==> config.mk <==
export PLATFORM = asap7
export DESIGN_NAME = instruction_fetch_unit
export DESIGN_NICKNAME = d
export VERILOG_FILES = /design/src/rtl/fetch_pkg.sv /design/src/rtl/fetch_skid_fifo.sv /design/src/rtl/instruction_fetch_unit.sv
export SDC_FILE = /design/constraint.sdc
export NUM_CORES = 1
export LEC_CHECK = 0
export BUFFER_PORTS_ARGS = -buffer_cell BUFx4_ASAP7_75t_R
export CORE_MARGIN = 1
export CORE_UTILIZATION = 30
export CORNER = TC
export CTS_CLUSTER_SIZE = 8
export DETAILED_ROUTE_END_ITERATION = 7
export GPL_TIMING_DRIVEN = 0
export PLACE_DENSITY = 0.59
export SETUP_SLACK_MARGIN = 40.0
export SYNTH_ARGS = -nofsm -noshare
export SYNTH_HDL_FRONTEND = slang
export SYNTH_HIERARCHICAL = 1
export SYNTH_MINIMUM_KEEP_SIZE = 0
export SYNTH_SLANG_ARGS = --single-unit
export TNS_END_PERCENT = 100
==> constraint.sdc <==
# times in ps, capacitances in fF
create_clock -name clk -period 344 [get_ports clk]
set_clock_uncertainty 15 [all_clocks]
set_input_delay 0 -clock clk [delete_from_list [all_inputs] [get_ports clk]]
set_output_delay 0 -clock clk [all_outputs]
set_load 1 [all_outputs]
==> src/rtl/fetch_pkg.sv <==
// Shared types and constants for the instruction fetch unit.
package fetch_pkg;

  localparam int unsigned XLEN            = 32;
  localparam int unsigned INSTR_W         = 32;
  localparam logic [INSTR_W-1:0] NOP_INSTR = 32'h0;
  localparam int unsigned PC_STEP_DEFAULT = 4;

  // One fetched instruction together with the byte PC it came from.
  typedef struct packed {
    logic [INSTR_W-1:0] instr;
    logic [XLEN-1:0]    pc;
  } fetch_entry_t;

  // IDLE: no word returning this cycle; WAIT: memory word arrives this cycle.
  typedef enum logic {
    StIdle,
    StWait
  } fetch_state_e;

  // Byte PC to memory word address.
  function automatic logic [XLEN-1:0] word_addr(input logic [XLEN-1:0] pc);
    return {2'b00, pc[XLEN-1:2]};
  endfunction

endpackage

==> src/rtl/fetch_skid_fifo.sv <==
// Small circular FIFO of fetch entries, absorbing decode back-pressure.
module fetch_skid_fifo
  import fetch_pkg::*;
#(
  parameter int unsigned DEPTH = 2,
  localparam int unsigned CntW = $clog2(DEPTH + 1)
) (
  input  logic         clk,
  input  logic         reset,
  input  logic         flush,
  input  logic         push,
  input  fetch_entry_t push_data,
  input  logic         pop,
  output logic [CntW-1:0] count,
  output fetch_entry_t head
);

  localparam int unsigned PtrW = $clog2(DEPTH);

  fetch_entry_t   mem_q [DEPTH];
  logic [PtrW-1:0] rd_ptr_q;
  logic [PtrW-1:0] wr_ptr_q;
  logic [CntW-1:0] count_q;
  logic            do_push;
  logic            do_pop;

  // Guard against misuse: never pop empty, push into full only alongside a pop.
  always_comb begin
    do_pop  = pop && (count_q != '0);
    do_push = push && ((count_q != CntW'(DEPTH)) || do_pop);
    count   = count_q;
    head    = mem_q[rd_ptr_q];
  end

  // Pointer, count and storage update; flush drops everything buffered.
  always_ff @(posedge clk or posedge reset) begin
    if (reset) begin
      rd_ptr_q <= '0;
      wr_ptr_q <= '0;
      count_q  <= '0;
      for (int i = 0; i < int'(DEPTH); i++) begin
        mem_q[i] <= '{instr: NOP_INSTR, pc: '0};
      end
    end else if (flush) begin
      rd_ptr_q <= '0;
      wr_ptr_q <= '0;
      count_q  <= '0;
    end else begin
      if (do_push) begin
        mem_q[wr_ptr_q] <= push_data;
        wr_ptr_q        <= wr_ptr_q + PtrW'(1);
      end
      if (do_pop) begin
        rd_ptr_q <= rd_ptr_q + PtrW'(1);
      end
      count_q <= count_q + CntW'(do_push) - CntW'(do_pop);
    end
  end

endmodule

==> src/rtl/instruction_fetch_unit.sv <==
// Instruction fetch: PC, memory request tracking and credit-based issue
// into a skid FIFO feeding decode.
module instruction_fetch_unit
  import fetch_pkg::*;
#(
  parameter logic [31:0] RESET_PC   = 32'h0000_0000,
  parameter int unsigned PC_STEP    = PC_STEP_DEFAULT,
  parameter int unsigned FIFO_DEPTH = 2
) (
  input  logic        clk,
  input  logic        reset,
  input  logic        en,
  input  logic        redirect_valid,
  input  logic [31:0] redirect_pc,
  output logic [31:0] imem_addr,
  input  logic [31:0] imem_instr,
  output logic        out_valid,
  input  logic        out_ready,
  output logic [31:0] out_instr,
  output logic [31:0] out_pc
);

  localparam int unsigned CntW = $clog2(FIFO_DEPTH + 1);

  fetch_state_e    state_q;
  logic [31:0]     pc_q;
  logic [31:0]     req_pc_q;
  logic            req_q;
  logic [CntW-1:0] count;
  logic [CntW:0]   inflight;
  logic            pop;
  logic            push;
  logic            issue;
  fetch_entry_t    push_data;
  fetch_entry_t    head;
  logic            unused_redirect_lsb;

  assign unused_redirect_lsb = ^redirect_pc[1:0];

  // Credit check: buffered + returning - leaving must leave room for one more word.
  always_comb begin
    req_q     = (state_q == StWait);
    out_valid = (count != '0);
    pop       = out_valid && out_ready;
    inflight  = {1'b0, count} + (CntW + 1)'(req_q) - (CntW + 1)'(pop);
    issue     = en && !redirect_valid && (inflight < (CntW + 1)'(FIFO_DEPTH));
    push      = req_q && !redirect_valid;
    push_data = '{instr: imem_instr, pc: req_pc_q};
    imem_addr = word_addr(pc_q);
    out_instr = head.instr;
    out_pc    = head.pc;
  end

  // Request FSM and PC; redirect overrides any issue in the same cycle.
  always_ff @(posedge clk or posedge reset) begin
    if (reset) begin
      state_q  <= StIdle;
      pc_q     <= RESET_PC;
      req_pc_q <= '0;
    end else if (redirect_valid) begin
      state_q <= StIdle;
      pc_q    <= {redirect_pc[31:2], 2'b00};
    end else if (issue) begin
      state_q  <= StWait;
      req_pc_q <= pc_q;
      pc_q     <= pc_q + 32'(PC_STEP);
    end else begin
      state_q <= StIdle;
    end
  end

  // A redirect flushes the FIFO, which also voids any pop in that cycle.
  fetch_skid_fifo #(
    .DEPTH (FIFO_DEPTH)
  ) u_fifo (
    .clk       (clk),
    .reset     (reset),
    .flush     (redirect_valid),
    .push      (push),
    .push_data (push_data),
    .pop       (pop),
    .count     (count),
    .head      (head)
  );

endmodule

==> reports/results.tsv <==
stage	metric	value	unit
run_status	status	finished, final reports clean	
synthesis	yosys.area_share.simple	14.9	%
clock_network	insertion_delay	79	ps
finish	utilization	46.3	%
synthesis	synth_seq_area_share	48.5	%
synthesis	synth_comb_area_leader	compound AO/OA/AOI/OAI gates	
global_route	grt.total_usage	8.60	%
clock_network	ctsLongestPathBuffers	2	
floorplan	io_pins	166	
drt	ant_nets	0	
place	dpl.hpwl	2830	um
synthesis	ys_ff_latch	193	
floorplan	dieHeight	24.4	um
synthesis	ys.flop_type	DFFASRHQNx1	
place	place_congestion	0.543	
sta	rsz0062_at_grt	true	
place	numPortBuffers	161	
global_route	grt_overflow	0	
power	powerDensity	11700	nW/um2
synthesis	synthDistinctLibCells	37	
worst_setup_path	crit_arrival	391	ps
clock_network	cts_made_buffers	17	
sta	setup_tns	0	ps
floorplan	core_area	495	um2
drt	num_vias	13233	
sta	max_freq	2.98	GHz
synthesis	syn_inst	1102	
finish	mostFrequentLayoutCells	295 x BUFx2, 221 x OA21x2, 200 x INVx1	
floorplan	initial_core_util	30.5	%
sta	tightestPinTransition	176	ps
synthesis	async_flop_share	100	%
drt	route.detailed.drc	0	
worst_setup_path	cp.required	399	ps
power	irDropWorstVdd	4.47	mV
sta	post-route-period-util	97.6	%
floorplan	dieArea	597	um2
min_path	hold_path.class	in -> reg	
synthesis	syn_avg_cell_area	0.137	um2
power	p_leak	203	nW
synthesis	ys_warn_count	33	
synthesis	mappedNetlistArea	151	um2
power	p_total	2.68	mW
synthesis	synth_compound_area_share	25.0	%
global_route	first_global_vias	11741	
clock_network	clockRootBuffer	BUFx8	
clock_network	cts_tree	done	
clock_network	cts.clk_slew.worst_paths	16	ps
drt	totalWireLength	4480	um
floorplan	die_w	24.4	um
worst_setup_path	critical_path_class	reg -> reg	
place	post-place-ws	-6.79	ps
run	cap_viol_max_count	0	
finish	final_layout_size_suffix_gt1_share	50.6	%
sta	fin_crit	336	ps
place	placed_cell_area	184	um2
worst_setup_path	crit_path_start_kind	flop	
floorplan	row_count	82	
sta	setup_ws	8.35	ps
worst_setup_path	cp-end-kind	flop	
finish	final_common_cell	BUFx2	
finish	diodes	0	
finish	nNetsFinal	1897	
drt	viasPerCell	6.60	
finish	fin_area	229	um2
drt	dr.pass1.iters	4	
clock_network	htreeDepth	4	
sta	setup_violations	0	
drt	post_drt_wl_per_cell	2.24	um
worst_setup_path	worstPathMaxFanout	5	
global_route	grt_first_pass_wirelength	6420	um
drt	initialDrtViolationCount	278	
global_route	grt_max_degree	58	
clock_network	cts_sinks	193	
sta	hold_viol_final	0	
synthesis	synth_xor_area_share	0.541	%
sta	slew_viol_final	0	
synthesis	synth_adder_area_share	0	%
sta	slew-limit-headroom	44.9	%
finish	area_growth	51.8	%
[layer usage]
| metal | GRT usage (%) | wire length, um | up-vias |
|---|---|---|---|
| M1 | - | - | 4896 |
| M2 | 20.3 | 1730 | 7404 |
| M3 | 17.5 | 2250 | 853 |
| M4 | 2.74 | 437 | 80 |
| M5 | 1.35 | 70 | 0 |
| M6 | 0 | 0 | 0 |
| M7 | 0 | 0 | - |
[critical path: stages (launching register included)]
cell and delay, ps:
DFFASRHQNx1 61, OR5x1 53, BUFx6f 20, OR4x1 41, BUFx6f 25, OR4x1 45, XNOR2x1 23, AO222x2 41
[repair_timing]
action,CTS,global route
setup buffers,31,20
gates resized for setup,79,158
hold buffers,257,0
pin swaps,26,35
gates cloned,16,22
endpoints found under the hold margin,234,0
setup endpoints to repair,238,224
[synthesized netlist by cell type (8+ instances only)]
cell type / number / area, um2
INVx1: 207 / 9.05
AO221x1: 9 / 1.31
AO21x1: 94 / 8.22
BUFx2: 70 / 5.10
OR4x1: 73 / 7.45
AO32x1: 11 / 1.28
BUFx6f: 11 / 1.60
OA21x2: 221 / 22.6
NOR2x1: 16 / 1.40
OR3x1: 19 / 1.66
OR2x2: 8 / 0.700
AND2x2: 14 / 1.22
NAND2x1: 96 / 8.40
DFFASRHQNx1: 193 / 73.2
[report_power, final]
| group | internal [mW] | switching, mW | total [mW] |
|---|---|---|---|
| Sequential | 0.872 | 0.101 | 0.973 |
| Clock | 0.405 | 0.271 | 0.676 |
| Combinational | 0.614 | 0.418 | 1.03 |
[stage by stage]
stage                     cells  hold slack (ps)
after global routing       2004             3.59
after CTS                  1962             1.20
final                      2004             5.59
after detailed placement   1627             15.0
after global placement     1623             18.5
after floorplan            1298            -8.46
[area by class of cell]
cell class / instances / area, um2
Clock buffer: 25 / 6.56
Fill cell: 2396 / 266
Tie cell: 199 / 8.70
Multi-Input combinational cell: 610 / 63.2
Timing Repair Buffer: 510 / 49.7
Inverter: 209 / 9.42
Sequential cell: 193 / 73.2
Tap cell: 164 / 4.78
Clock inverter: 6 / 0.539
Buffer: 88 / 13.0
[logic make-up (layout without fill, tap and decap cells)]
family                 count (synthesis)  after routing
AO/OA/AOI/OAI                        362            363
XOR/XNOR                               5              5
buffers and inverters                297            838
flip-flops                           193            193
other                                  3            199
AND/OR/NAND/NOR                      242            242
[final timing paths]
kind	startpoint	endpoint	slack, ps	depth (start not counted)
worst min register to register	req_pc_q[8]	req_pc_q[8]	48	1
worst max-delay path	pc_q[5]	pc_q[23]	8	7
max in group asynchronous	reset	u_fifo/mem_q[51]	217	8
min in group asynchronous	reset	u_fifo/mem_q[21]	8	7
worst min-delay path	imem_instr[29]	u_fifo/mem_q[125]	6	6
worst max register to register	pc_q[5]	pc_q[23]	8	7
[registers in the layout (all words and copies together) (netlist names)]
| signal | flops |
|---|---|
| u_fifo/count | 2 |
| req_pc_q | 30 |
| u_fifo/mem_q | 128 |
| req_q | 1 |
| u_fifo/wr_ptr_q | 1 |
| pc_q | 30 |
| u_fifo/rd_ptr_q | 1 |
No activity file was read; power rests on OpenSTA's default activity.
